Note: the PDK is modified. The flow below ran on ASAP7 with modified .lib files, in which the cells' delays, pin capacitances and power were randomly rescaled. The results are therefore not those of the original ASAP7. The other PDK files (.lef, .gds, wire RC) are unchanged.

==> src/rtl/array_frame_packer.sv <==
// array_frame_packer
// Collects a serial stream of WIDTH-bit elements (valid/ready) into a
// ROWS x COLS frame, filled row-major, and presents the complete frame as a
// single packed word with its own valid/ready handshake.  A frame release and
// the first element of the next frame may share a cycle, so a continuous
// stream runs without bubbles.
module array_frame_packer #(
   parameter int WIDTH = 4,
   parameter int ROWS  = 3,
   parameter int COLS  = 2
) (
   input  logic                        clk,
   input  logic                        rst,
   input  logic [WIDTH-1:0]            in_data,
   input  logic                        in_valid,
   output logic                        in_ready,
   input  logic                        clear,
   output logic [ROWS*COLS*WIDTH-1:0]  out_data,
   output logic                        out_valid,
   input  logic                        out_ready
);

   localparam int N     = ROWS * COLS;
   localparam int ROW_W = (ROWS > 1) ? $clog2(ROWS) : 1;
   localparam int COL_W = (COLS > 1) ? $clog2(COLS) : 1;
   localparam int IDX_W = (N > 1) ? $clog2(N) : 1;

   localparam logic [ROW_W-1:0] ROW_LAST = ROW_W'(ROWS - 1);
   localparam logic [COL_W-1:0] COL_LAST = COL_W'(COLS - 1);

   localparam logic [0:0] ST_FILL = 1'b0;
   localparam logic [0:0] ST_HOLD = 1'b1;

   logic [0:0]       state;
   logic [ROW_W-1:0] row;
   logic [COL_W-1:0] col;
   logic [WIDTH-1:0] elem [N];

   logic             accept;
   logic             release_frame;
   logic             last_elem;
   logic [IDX_W-1:0] wr_idx;

   // Handshake decode and write address of the next element (row-major).
   always_comb begin
      in_ready      = !rst && ((state == ST_FILL) || out_ready);
      accept        = in_valid && in_ready;
      release_frame = (state == ST_HOLD) && out_ready;
      last_elem     = (row == ROW_LAST) && (col == COL_LAST);
      wr_idx        = IDX_W'(int'(row) * COLS + int'(col));
   end

   // FSM, fill counters and element storage.
   always_ff @(posedge clk) begin
      if (rst) begin
         state <= ST_FILL;
         row   <= '0;
         col   <= '0;
         // NOTE: the element array is reset on purpose: out_data must read
         // as zero after reset, so this is not a plain storage RAM.
         for (int i = 0; i < N; i++) elem[i] <= '0;
      end else if (clear && (state == ST_FILL)) begin
         // Abort the partial frame; the element offered this cycle is dropped.
         row <= '0;
         col <= '0;
      end else begin
         // NOTE: a later non-blocking assignment to state in this block wins,
         // so a release and a simultaneous frame completion resolve to HOLD.
         if (release_frame) state <= ST_FILL;
         if (accept) begin
            elem[wr_idx] <= in_data;
            if (last_elem) begin
               row   <= '0;
               col   <= '0;
               state <= ST_HOLD;
            end else if (col == COL_LAST) begin
               col <= '0;
               row <= row + 1'b1;
            end else begin
               col <= col + 1'b1;
            end
         end
      end
   end

   // Flatten the element array onto the output word; element (r,c) sits at
   // index r*COLS+c.  Only registered contents reach out_data.
   always_comb begin
      out_data = '0;
      for (int i = 0; i < N; i++) out_data[i*WIDTH +: WIDTH] = elem[i];
      out_valid = (state == ST_HOLD);
   end

endmodule

==> config.mk <==
export PLATFORM = asap7
export DESIGN_NAME = array_frame_packer
export DESIGN_NICKNAME = d
export VERILOG_FILES = /design/src/rtl/array_frame_packer.sv
export SDC_FILE = /design/constraint.sdc
export NUM_CORES = 1
export LEC_CHECK = 0
export BC_NLDM_LIB_FILES = /design/modified/asap7sc7p5t_AO_RVT_FF_nldm_211120.lib /design/modified/asap7sc7p5t_INVBUF_RVT_FF_nldm_220122.lib /design/modified/asap7sc7p5t_OA_RVT_FF_nldm_211120.lib /design/modified/asap7sc7p5t_SIMPLE_RVT_FF_nldm_211120.lib /design/modified/asap7sc7p5t_SEQ_RVT_FF_nldm_220123.lib
export BUFFER_PORTS_ARGS = -buffer_cell BUFx2_ASAP7_75t_R
export CAP_MARGIN = 25
export CORE_UTILIZATION = 48
export CORNER = BC
export DETAILED_ROUTE_END_ITERATION = 8
export GPL_ROUTABILITY_DRIVEN = 0
export PLACE_DENSITY = 0.76
export SYNTH_ARGS = -nofsm -noshare
export SYNTH_HDL_FRONTEND = slang
export SYNTH_SLANG_ARGS = --single-unit
==> constraint.sdc <==
# times in ps, capacitances in fF
create_clock -name clk -period 130 [get_ports clk]
set_clock_uncertainty 10 [all_clocks]
set_input_delay 13 -clock clk [delete_from_list [all_inputs] [get_ports clk]]
set_output_delay 13 -clock clk [all_outputs]
set_load 0.5 [all_outputs]
==> asap7_excerpts/config.mk <==
# Some lines of asap7/config.mk
# The design's config.mk overrides what is set with ?=.
export DONT_USE_CELLS          = *x1p*_ASAP7* *xp*_ASAP7*
export DONT_USE_CELLS          += SDF* ICG*
export MIN_ROUTING_LAYER       ?= M2
export MIN_CLK_ROUTING_LAYER   ?= M4
export MAX_ROUTING_LAYER       ?= M7
==> asap7_excerpts/tech.lef <==
# Some lines of asap7/lef/asap7_tech_1x_201209.lef
LAYER M1
  TYPE ROUTING ;
  DIRECTION VERTICAL ;
  PITCH 0.036 ;
  WIDTH 0.018 ;
END M1
LAYER M2
  TYPE ROUTING ;
  DIRECTION HORIZONTAL ;
  WIDTH 0.018 ;
  PITCH 0.045 0.036 ;
END M2
LAYER M3
  TYPE ROUTING ;
  DIRECTION VERTICAL ;
  PITCH 0.036 ;
  WIDTH 0.018 ;
END M3
LAYER M4
  TYPE ROUTING ;
  DIRECTION HORIZONTAL ;
  PITCH 0.048 ;
  WIDTH 0.024 ;
END M4
LAYER M5
  TYPE ROUTING ;
  DIRECTION VERTICAL ;
  PITCH 0.048 ;
  WIDTH 0.024 ;
END M5
LAYER M6
  TYPE ROUTING ;
  DIRECTION HORIZONTAL ;
  PITCH 0.064 ;
  WIDTH 0.032 ;
END M6
LAYER M7
  TYPE ROUTING ;
  DIRECTION VERTICAL ;
  PITCH 0.064 ;
  WIDTH 0.032 ;
  TYPE ROUTING ;
  DIRECTION VERTICAL ;
END M7
# Some lines of asap7/lef/asap7sc7p5t_28_R_1x_220121a.lef
SITE asap7sc7p5t
  CLASS CORE ;
  SIZE 0.054 BY 0.270 ;
END asap7sc7p5t
==> asap7_excerpts/setRC.tcl <==
# Some lines of asap7/setRC.tcl
# Resistance in kohm and capacitance in fF, per um of wire. Final timing uses extracted values instead.
set_layer_rc -layer M2 -resistance 4.62311E-02 -capacitance 1.84542E-01
set_layer_rc -layer M3 -resistance 3.63251E-02 -capacitance 1.53955E-01
set_layer_rc -layer M4 -resistance 2.03083E-02 -capacitance 1.89434E-01
set_layer_rc -layer M5 -resistance 1.93005E-02 -capacitance 1.71593E-01
set_layer_rc -layer M6 -resistance 1.18619E-02 -capacitance 1.76146E-01
set_layer_rc -layer M7 -resistance 1.25311E-02 -capacitance 1.47030E-01
set_wire_rc -signal -resistance 3.23151E-02 -capacitance 1.73323E-01
set_wire_rc -clock -resistance 5.13971E-02 -capacitance 1.44549E-01
==> asap7_excerpts/modified/cells.lib <==
/* modified .lib (not the original values) */
/* An excerpt, not the whole library; the values are the modified ones that the flow read. It holds,
   for a selection of cell families, the type with the most instances after synthesis. Some cells of
   the worst setup path after layout are included. Delay tables are given for some arcs of that
   path, cut to the rows and columns near its slews and loads. Of an arc's conditions, only those
   that set its delay on the path are kept. The other tables are samples, cut to their first index
   points. All files have the units and conditions of the first. Other cells, attributes and tables
   are omitted. */
/* /design/modified/asap7sc7p5t_AO_RVT_FF_nldm_211120.lib (modified) */
library (asap7sc7p5t_AO_RVT_FF_nldm_211120) {
  delay_model : table_lookup;
  capacitive_load_unit (1,ff);
  leakage_power_unit : "1pW";
  time_unit : "1ps";
  voltage_unit : "1V";
  input_threshold_pct_fall : 50;
  input_threshold_pct_rise : 50;
  nom_voltage : 0.77;
  output_threshold_pct_fall : 50;
  output_threshold_pct_rise : 50;
  slew_lower_threshold_pct_fall : 10;
  slew_lower_threshold_pct_rise : 10;
  slew_upper_threshold_pct_fall : 90;
  slew_upper_threshold_pct_rise : 90;
  lu_table_template (delay_template_7x7_x1) {
    variable_1 : input_net_transition;
    variable_2 : total_output_net_capacitance;
  }
  power_lut_template (power_template_7x7_x1) {
    variable_1 : input_transition_time;
    variable_2 : total_output_net_capacitance;
  }
  cell (AO21x1_ASAP7_75t_R) {
    area : 0.08748;
    leakage_power () {
      value : 100.879;
    }
    pin (Y) {
      direction : output;
      function : "(A1 * A2) + (B)";
      timing () {
        related_pin : "B";
        timing_sense : positive_unate;
        timing_type : combinational;
        when : "(!A1 * A2)";
        cell_fall (delay_template_7x7_x1) {
          index_1 ("5, 10, 20");
          index_2 ("0.72, 1.44, 2.88");
          values ( \
            "14.0867, 16.1388, 19.7036", \
            "15.1347, 17.1883, 20.7426", \
            "17.0979, 19.172, 22.7477" \
          );
        }
      }
      internal_power () {
        related_pin : "B";
        when : "(!A1 * !A2)";
        rise_power (power_template_7x7_x1) {
          index_1 ("5, 10, 20");
          index_2 ("0.72, 1.44, 2.88");
          values ( \
            "0.175634, 0.183896, 0.191062", \
            "0.167201, 0.174, 0.181416", \
            "0.162263, 0.168426, 0.176258" \
          );
        }
      }
    }
    pin (A1) {
      direction : input;
      capacitance : 0.446406;
    }
    pin (A2) {
      direction : input;
      capacitance : 0.456605;
    }
    pin (B) {
      direction : input;
      capacitance : 0.456813;
    }
  }
  cell (AOI21x1_ASAP7_75t_R) {
    area : 0.11664;
    pin (Y) {
      direction : output;
      function : "(!A1 * !B) + (!A2 * !B)";
      timing () {
        related_pin : "A1";
        timing_sense : negative_unate;
        timing_type : combinational;
        cell_rise (delay_template_7x7_x1) {
          index_1 ("5, 10, 20");
          index_2 ("1.44, 2.88, 5.76");
          values ( \
            "8.44002, 12.0001, 18.9463", \
            "9.46477, 13.0618, 20.0482", \
            "11.1759, 15.1611, 22.2259" \
          );
        }
      }
    }
    pin (A1) {
      direction : input;
      capacitance : 0.892649;
    }
    pin (A2) {
      direction : input;
      capacitance : 0.784634;
    }
    pin (B) {
      direction : input;
      capacitance : 0.893966;
    }
  }
}
/* /design/modified/asap7sc7p5t_INVBUF_RVT_FF_nldm_220122.lib (modified) */
library (asap7sc7p5t_INVBUF_RVT_FF_nldm_211120) {
  lu_table_template (delay_template_7x7_x1) {
    variable_1 : input_net_transition;
    variable_2 : total_output_net_capacitance;
  }
  cell (BUFx2_ASAP7_75t_R) {
    area : 0.0729;
    leakage_power () {
      value : 77.411;
    }
    pin (Y) {
      direction : output;
      function : "A";
    }
    pin (A) {
      direction : input;
      capacitance : 0.571272;
    }
  }
  cell (BUFx3_ASAP7_75t_R) {
    area : 0.08748;
    pin (Y) {
      direction : output;
      function : "A";
      timing () {
        related_pin : "A";
        timing_sense : positive_unate;
        timing_type : combinational;
        cell_fall (delay_template_7x7_x1) {
          index_1 ("5, 10, 20, 40");
          index_2 ("2.88, 5.76, 11.52");
          values ( \
            "9.09856, 10.8914, 14.0579", \
            "10.1645, 11.9529, 15.1206", \
            "12.1977, 13.9894, 17.1655", \
            "15.3077, 17.1789, 20.4176" \
          );
        }
      }
    }
    pin (A) {
      direction : input;
      capacitance : 0.686578;
    }
  }
  cell (BUFx6f_ASAP7_75t_R) {
    area : 0.1458;
    pin (Y) {
      direction : output;
      function : "A";
      timing () {
        related_pin : "A";
        timing_sense : positive_unate;
        timing_type : combinational;
        cell_rise (delay_template_7x7_x1) {
          index_1 ("10, 20");
          index_2 ("2.88, 5.76, 11.52");
          values ( \
            "8.41843, 9.5339, 11.4558", \
            "10.0917, 11.2201, 13.1503" \
          );
        }
      }
    }
    pin (A) {
      direction : input;
      capacitance : 1.31983;
    }
  }
  cell (INVx1_ASAP7_75t_R) {
    area : 0.04374;
    leakage_power () {
      value : 29.3546;
    }
    pin (Y) {
      direction : output;
      function : "!A";
      timing () {
        related_pin : "A";
        timing_sense : negative_unate;
        timing_type : combinational;
        cell_rise (delay_template_7x7_x1) {
          index_1 ("5, 10");
          index_2 ("0.72, 1.44");
          values ( \
            "2.98587, 4.12121", \
            "3.83558, 5.088" \
          );
        }
      }
    }
    pin (A) {
      direction : input;
      capacitance : 0.499113;
    }
  }
}
/* /design/modified/asap7sc7p5t_OA_RVT_FF_nldm_211120.lib (modified) */
library (asap7sc7p5t_OA_RVT_FF_nldm_211120) {
  lu_table_template (delay_template_7x7_x1) {
    variable_1 : input_net_transition;
    variable_2 : total_output_net_capacitance;
  }
  cell (OA211x2_ASAP7_75t_R) {
    area : 0.11664;
    leakage_power () {
      value : 71.4155;
    }
    pin (Y) {
      direction : output;
      function : "(A1 * B * C) + (A2 * B * C)";
      timing () {
        related_pin : "A1";
        timing_sense : positive_unate;
        timing_type : combinational;
        cell_rise (delay_template_7x7_x1) {
          index_1 ("5, 10");
          index_2 ("1.44, 2.88, 5.76");
          values ( \
            "21.2949, 24.4679, 29.7084", \
            "22.8566, 25.9243, 31.19" \
          );
        }
      }
    }
    pin (A1) {
      direction : input;
      capacitance : 0.557401;
    }
    pin (A2) {
      direction : input;
      capacitance : 0.587532;
    }
    pin (B) {
      direction : input;
      capacitance : 0.450128;
    }
    pin (C) {
      direction : input;
      capacitance : 0.460679;
    }
  }
}
/* /design/modified/asap7sc7p5t_SIMPLE_RVT_FF_nldm_211120.lib (modified) */
library (asap7sc7p5t_SIMPLE_RVT_FF_nldm_250407) {
  lu_table_template (delay_template_7x7) {
    variable_1 : input_net_transition;
    variable_2 : total_output_net_capacitance;
  }
  power_lut_template (power_template_7x7) {
    variable_1 : input_transition_time;
    variable_2 : total_output_net_capacitance;
  }
  cell (AND2x2_ASAP7_75t_R) {
    area : 0.08748;
    cell_leakage_power : 115.151;
    leakage_power () {
      value : 115.151;
    }
    pin (Y) {
      direction : output;
      function : "(A * B)";
    }
    pin (A) {
      direction : input;
      capacitance : 0.52594;
    }
    pin (B) {
      direction : input;
      capacitance : 0.53662;
    }
  }
  cell (AND5x2_ASAP7_75t_R) {
    area : 0.2916;
    pin (Y) {
      direction : output;
      function : "(A * B * C * D * E)";
      timing () {
        related_pin : "E";
        timing_sense : positive_unate;
        timing_type : combinational;
        cell_rise (delay_template_7x7) {
          index_1 ("5, 10");
          index_2 ("5.76, 11.52");
          values ( \
            "31.2333, 39.1387", \
            "31.9443, 39.8528" \
          );
        }
      }
    }
    pin (A) {
      direction : input;
      capacitance : 1.01057;
    }
    pin (B) {
      direction : input;
      capacitance : 0.965898;
    }
    pin (C) {
      direction : input;
      capacitance : 0.995463;
    }
    pin (D) {
      direction : input;
      capacitance : 0.964494;
    }
    pin (E) {
      direction : input;
      capacitance : 0.953594;
    }
  }
  cell (NAND2x1_ASAP7_75t_R) {
    area : 0.08748;
    cell_leakage_power : 59.8787;
    leakage_power () {
      value : 59.8787;
    }
    pin (Y) {
      direction : output;
      function : "(!A) + (!B)";
      timing () {
        related_pin : "A";
        timing_sense : negative_unate;
        timing_type : combinational;
        cell_rise (delay_template_7x7) {
          index_1 ("5, 10");
          index_2 ("0.72, 1.44");
          values ( \
            "5.73866, 7.22033", \
            "6.95155, 8.44207" \
          );
        }
      }
    }
    pin (A) {
      direction : input;
      capacitance : 1.11135;
    }
    pin (B) {
      direction : input;
      capacitance : 1.11297;
    }
  }
  cell (NOR3x1_ASAP7_75t_R) {
    area : 0.16038;
    cell_leakage_power : 34.4256;
    leakage_power () {
      value : 34.4256;
    }
    pin (Y) {
      direction : output;
      function : "(!A * !B * !C)";
      timing () {
        related_pin : "A";
        timing_sense : negative_unate;
        timing_type : combinational;
        cell_fall (delay_template_7x7) {
          index_1 ("5, 10, 20");
          index_2 ("0.72, 1.44");
          values ( \
            "4.78468, 6.15016", \
            "5.81782, 7.18555", \
            "7.17684, 8.99647" \
          );
        }
      }
      internal_power () {
        related_pin : "C";
        rise_power (power_template_7x7) {
          index_1 ("5, 10, 20");
          index_2 ("0.72, 1.44, 2.88");
          values ( \
            "1.04279, 1.04611, 1.04768", \
            "1.03486, 1.03889, 1.04307", \
            "1.0288, 1.03175, 1.03504" \
          );
        }
      }
    }
    pin (A) {
      direction : input;
      capacitance : 1.50699;
    }
    pin (B) {
      direction : input;
      capacitance : 1.46631;
    }
    pin (C) {
      direction : input;
      capacitance : 1.42506;
    }
  }
  cell (OR2x4_ASAP7_75t_R) {
    area : 0.11664;
    cell_leakage_power : 123.012;
    leakage_power () {
      value : 123.012;
    }
    pin (Y) {
      direction : output;
      function : "(A) + (B)";
      timing () {
        related_pin : "A";
        timing_sense : positive_unate;
        timing_type : combinational;
        cell_rise (delay_template_7x7) {
          index_1 ("5, 10, 20");
          index_2 ("2.88, 5.76, 11.52");
          values ( \
            "18.8699, 21.5048, 25.9544", \
            "20.4213, 23.0588, 27.5022", \
            "23.5359, 26.1707, 30.6136" \
          );
        }
      }
    }
    pin (A) {
      direction : input;
      capacitance : 0.401111;
    }
    pin (B) {
      direction : input;
      capacitance : 0.400346;
    }
  }
}
/* /design/modified/asap7sc7p5t_SEQ_RVT_FF_nldm_220123.lib (modified) */
library (asap7sc7p5t_SEQ_RVT_FF_nldm_220123) {
  lu_table_template (delay_template_7x7) {
    variable_1 : input_net_transition;
    variable_2 : total_output_net_capacitance;
  }
  power_lut_template (passive_power_template_7x1) {
    variable_1 : input_transition_time;
  }
  cell (DFFHQNx1_ASAP7_75t_R) {
    area : 0.2916;
    leakage_power () {
      value : 102.475;
    }
    pin (QN) {
      direction : output;
      function : "IQN";
      timing () {
        related_pin : "CLK";
        timing_sense : non_unate;
        timing_type : rising_edge;
        cell_fall (delay_template_7x7) {
          index_1 ("10, 20");
          index_2 ("1.44, 2.88");
          values ( \
            "25.3756, 29.3046", \
            "27.2225, 31.1473" \
          );
        }
      }
    }
    pin (CLK) {
      direction : input;
      capacitance : 0.391508;
      internal_power () {
        when : "(!D * !QN)";
        fall_power (passive_power_template_7x1) {
          index_1 ("5, 10, 20");
          values ( \
            "0.693441, 0.687844, 0.682862" \
          );
        }
      }
    }
    pin (D) {
      direction : input;
      capacitance : 0.466012;
    }
    ff (IQN,IQNN) {
      clocked_on : "CLK";
      next_state : "!D";
    }
  }
}
# results with the modified .lib
; Word level (Yosys, flattened, before mapping)
; Memory sizes are Yosys's and may differ from the RTL's.
; Cells that the tools add are included.
[totals]
inputBits = 9
out_inout_bits = 26
ramBits = 24
reg_bits = 4
mem_count = 1
wordCells = 36
[op_classes]
n_bitwise = 1
muxes = 16
add_sub_neg = 3
reduce_logical = 11
n_eq_ne = 1
[memory_table]
columns = name, words, word_bits, rd, rd_clocked_by_memory_dff, wr, line
row1 = elem, 6, 4, 6, 0, 6, 37  ; logic [WIDTH-1:0] elem [N];
[op_table]
columns = op, n
row1 = $mux 1, 12
row2 = $logic_and 1x1->1, 5
row3 = $mux 2, 2
row4 = $mux 4, 1
row5 = $reduce_or 4->1, 1
row6 = $add 3x1->3, 1
row7 = $mux 3, 1
row8 = $add 2x1->2 const B, 1
row9 = $eq 2x2->1 const B, 1
row10 = $reduce_and 2->1, 1
row11 = $reduce_bool 2->1, 1
row12 = $reduce_or 2->1, 1
row13 = $add 1x1->1 const B, 1
row14 = $logic_not 1->1, 1
row15 = $logic_or 1x1->1, 1
row16 = $not 1->1, 1

; Depth between registers and ports, before layout
[logic_depth]
ltp_word = 10
mapped_depth = 5

; Worst setup path after synthesis
; OpenSTA, ideal clock, no wires.
[synth_timing]
path_kind = register to register
start = register state, in the netlist out_valid
end = memory elem[5][2]
arrival_time_ps = 124.1
path_slack_ps = -14.3
path_buffers = 1
stages_incl_launch_ff = 6
setup_time_ps = 10.1
path_cell_list = DFFHQNx1 -> BUFx6f -> OA21x2 -> AND5x2 -> OA211x2 -> AO21x2
[synth_lines]
columns = item, line
row1 = "start, declared", 34  ; logic [0:0] state;
row2 = "start signal, assigned", 56  ; state <= ST_FILL;
row3 = "start signal, assigned", 69  ; if (release_frame) state <= ST_FILL;
row4 = "start signal, assigned", 75  ; state <= ST_HOLD;
row5 = "end, declared", 37

; Cells and area after synthesis, for the excerpt's cell types
[synth_cell_usage]
columns = lib_cell, n, area_um2
row1 = INVx1, 29, 1.268
row2 = DFFHQNx1, 28, 8.165
row3 = AO21x1, 17, 1.487
row4 = NOR3x1, 12, 1.925
row5 = OA211x2, 5, 0.583
row6 = AND2x2, 5, 0.437
row7 = AND5x2, 4, 1.166
row8 = BUFx2, 3, 0.219
row9 = NAND2x1, 2, 0.175
row10 = BUFx6f, 1, 0.146
row11 = AOI21x1, 1, 0.117
row12 = OR2x4, 1, 0.117
row13 = other types (9), 30, 3.033
row14 = total, 138, 18.837

; Worst setup path after layout, arc by arc
; With extracted wires. A load is pins plus wire; the timer also models wire resistance, so a delay can differ from the table's value at that load.
[layout_path_start]
path_kind = register to register
launch_clk_at_ps = 22.2
[layout_arcs]
columns = lib_cell, arc, edges, input_wire_delay_ps, input_transition_ps, fanout, output_load_fF, arc_delay_ps, out_arrival_ps
row1 = DFFHQNx1, CLK -> QN, rise -> fall, 0.0, 17.3, 2, 1.54, 26.9, 49.1
row2 = BUFx3, A -> Y, fall -> fall, 0.1, 12.3, 5, 5.05, 11.9, 61.1
row3 = AOI21x1, A1 -> Y, fall -> rise, 0.3, 8.1, 2, 2.65, 11.9, 73.3
row4 = BUFx6f, A -> Y, rise -> rise, 0.4, 19.7, 4, 4.24, 10.3, 84.0
row5 = AND5x2, E -> Y, rise -> rise, 0.9, 6.2, 2, 2.92, 27.5, 112.4
row6 = BUFx6f, A -> Y, rise -> rise, 0.2, 14.1, 7, 6.85, 10.3, 122.9
row7 = NOR3x1, A -> Y, rise -> fall, 0.7, 7.5, 1, 0.62, 5.1, 128.7
row8 = AO21x1, B -> Y, fall -> fall, 0.0, 9.8, 1, 0.56, 14.6, 143.4
[layout_path_end]
arrival_time_ps = 143.4
required_ps = 140.9
path_slack_ps = -2.5

# results with the modified .lib
==> flow_summary.yaml <==
outcome:
  status: "finished with violations"
  violations: "setup timing"
detailed_routing:
  via_count: 1400
  drtIter0Drc: 24
  drc: 0
  wl_um: 355
  avgViaCountPerCell: 5.91
  wire_per_inst_um: 1.50
  drtAntennaViolNets: 0
  drtPass1Iterations: 2
final_layout:
  syn2layout_area_growth_pct: 32.2
  final_nets: 204
  final.fill_count: 187
  regArea_um2: 8.16
  n_antenna_cell: 0
  fin_util_pct: 67.5
  layout-drive-gt1-share_pct: 44.0
  multi_input_area_um2: 9.39
timing:
  setup_viol: 18
  grt_setup_unrepaired: "true"
  fin_setup_tns_ps: -25.9
  finalCritPeriodShare_pct: 102
  slew_headroom_pct: 90.3
  period_needed_ps: 133
  hold_viol: 0
  worstMarginPinSlew_ps: 30.9
  fmax_ghz: 7.55
  maxSlewViolCount: 0
  final.setup.worst_slack_ps: -2.52
power_and_ir_drop:
  power_leakage_nw: 13.9
  vdd_drop_max_v: 0.00710
  cellPowerDensity_mw_per_mm2: 19900
  total_power_uw: 496
floorplan:
  initial_core_util_pct: 51.1
  io_pins: 35
  core-area_um2: 36.9
  rows: 22
  die_h_um: 8.26
  dieWidth_um: 8.26
  dieArea_um2: 68.3
setup_path:
  rr_endpoint: "elem[2][3]$_SDFFCE_PN0P_"
  path_class: "reg2reg"
  critical_path_required_ps: 141
  worstRegToRegCells: 7
  cp_max_fo: 7
  reg2reg_from: "out_valid$_SDFFE_PP0N_"
  cp.arrival_ps: 143
  startpoint_type: "flop"
  cp-end-kind: "flop"
  rrSetupSlack_ps: -3
global_route:
  grt_max_degree: 15
  grt_pass1_vias: 1388
  overflow: 0
  grt_usage_pct: 6.89
  grt_pass1_wl_um: 604
clock_tree:
  cts_tree: "done"
  cts_root_buf: "BUFx2"
  h-tree-depth: 1
  cts.sinks: 28
  cts_made_buffers: 3
  clk_pin_slew_ps: 17
  clk_latency_ps: 22
  clockBufferDepth: 2
logic_synthesis:
  synthesis.area_um2: 18.8
  yosysWarnings: 1
  synth_fp_nets: 147
  synth_seq_cells: 28
  synth_cell_types: 21
  ys_seq_area_share_pct: 43.3
  syn_avg_cell_area_um2: 0.137
  synthCells: 138
hold_path:
  worst_hold_startpoint: "rst"
  min_to: "out_valid$_SDFFE_PP0N_"
  hp-class: "in2reg"
  hold_depth: 3
placement:
  io_buffers: 34
  place_ws_ps: -6.15
  hpwl_um: 271
job:
  drv_cap: 0
layer usage:
layer / track usage [%] / wire, um / up-vias
M4: 2.46 / 34 / 21
M3: 13.9 / 177 / 82
M6: 0 / 0 / 0
M1: - / - / 575
M2: 15.3 / 129 / 722
M7: 0 / 0 / -
M5: 1.80 / 13 / 0
stage by stage:
stage               cell area [um2]  hold WS, ps  std cells
floorplan                      18.8         7.24        138
global placement               23.4         19.8        225
detailed placement             23.4         19.7        225
CTS                            24.6        -4.41        235
global route                   24.9        0.669        237
finish                         24.9        0.858        237
cell type report:
class / instances / area share (%)
multi-input combinational: 77 / 37.7
clock buffer: 3 / 0.878
tap: 44 / 5.15
timing repair buffer: 56 / 18.4
inverter: 29 / 5.09
sequential: 28 / 32.8
power by group:
| group | switching [mW] | leakage, nW | internal [mW] |
|---|---|---|---|
| sequential | 0.00301 | 3.13 | 0.314 |
| clock | 0.0738 | 0.116 | 0.0368 |
| combinational | 0.0325 | 10.6 | 0.0356 |
| total | 0.109 | 13.9 | 0.387 |
kinds of logic (layout without fill, tap and decap cells):
family	after synthesis	count (layout)	share of synthesized area, %
AOI/OAI and AO/OA	37	37	19.9
and+or+nand+nor	40	40	28.1
buffers and inverters	33	88	8.67
DFF	28	28	43.3
Yosys cell counts:
master	number	area (um2)
OR2x4	1	0.117
AOI21x1	1	0.117
AND5x1	2	0.233
DFFHQNx1	28	8.16
NAND2x1	2	0.175
AO22x1	4	0.525
AO21x2	4	0.408
OA21x2	5	0.510
INVx1	29	1.27
NOR3x1	12	1.92
AND3x1	5	0.437
AND2x2	5	0.437
OA211x2	5	0.583
OR3x1	1	0.0875
BUFx6f	1	0.146
NOR2x1	7	0.612
BUFx2	3	0.219
AND4x1	1	0.102
AND5x2	4	1.17
OAI21x1	1	0.117
AO21x1	17	1.49
worst max-delay path by stage:
stage	endpoint	depth (start not counted)	slack (ps)	start
final	elem[2][3]$_SDFFCE_PN0P_	7	-3	out_valid$_SDFFE_PP0N_
after global routing	elem[1][1]$_SDFFCE_PN0P_	5	-5	out_valid$_SDFFE_PP0N_
after global placement	elem[5][1]$_DFFE_PP_	4	-5	out_valid$_SDFFE_PP0N_
after detailed placement	elem[5][0]$_DFFE_PP_	4	-6	out_valid$_SDFFE_PP0N_
after floorplan	elem[5][2]$_DFFE_PP_	5	-9	out_valid$_SDFFE_PP0N_
after CTS	elem[4][2]$_SDFFCE_PN0P_	6	-2	out_valid$_SDFFE_PP0N_
state kept, by name, summed over array words and instances, names as in the netlist:
register,cells
col,1
elem,24
out_valid,1
row,2
critical path, stage by stage, from the launching register on:
cell and delay [ps]:
DFFHQNx1 27, BUFx3 12, AOI21x1 12, BUFx6f 10, AND5x2 27, BUFx6f 10, NOR3x1 5, AO21x1 15
repair_timing:
action                                  4_1_cts  5_1_grt
setup buffers                                 4        1
hold buffers                                  3        1
resized for setup                             3        1
cloned                                        0        0
endpoints found under the hold margin        16        4
endpoints found under the setup margin       18       23
pin swaps                                     7        4
layout by cell type, fill, tap and decap left out, types with 5 or more instances in the layout:
cell and n:
NOR3x1 12, DFFHQNx1 28, OA21x2 5, AND2x2 5, BUFx2 41, AO21x1 17, OA211x2 5, INVx1 29
BUFx3 14, NOR2x1 7, AND5x2 5
Power figures use the tool's default switching activity.
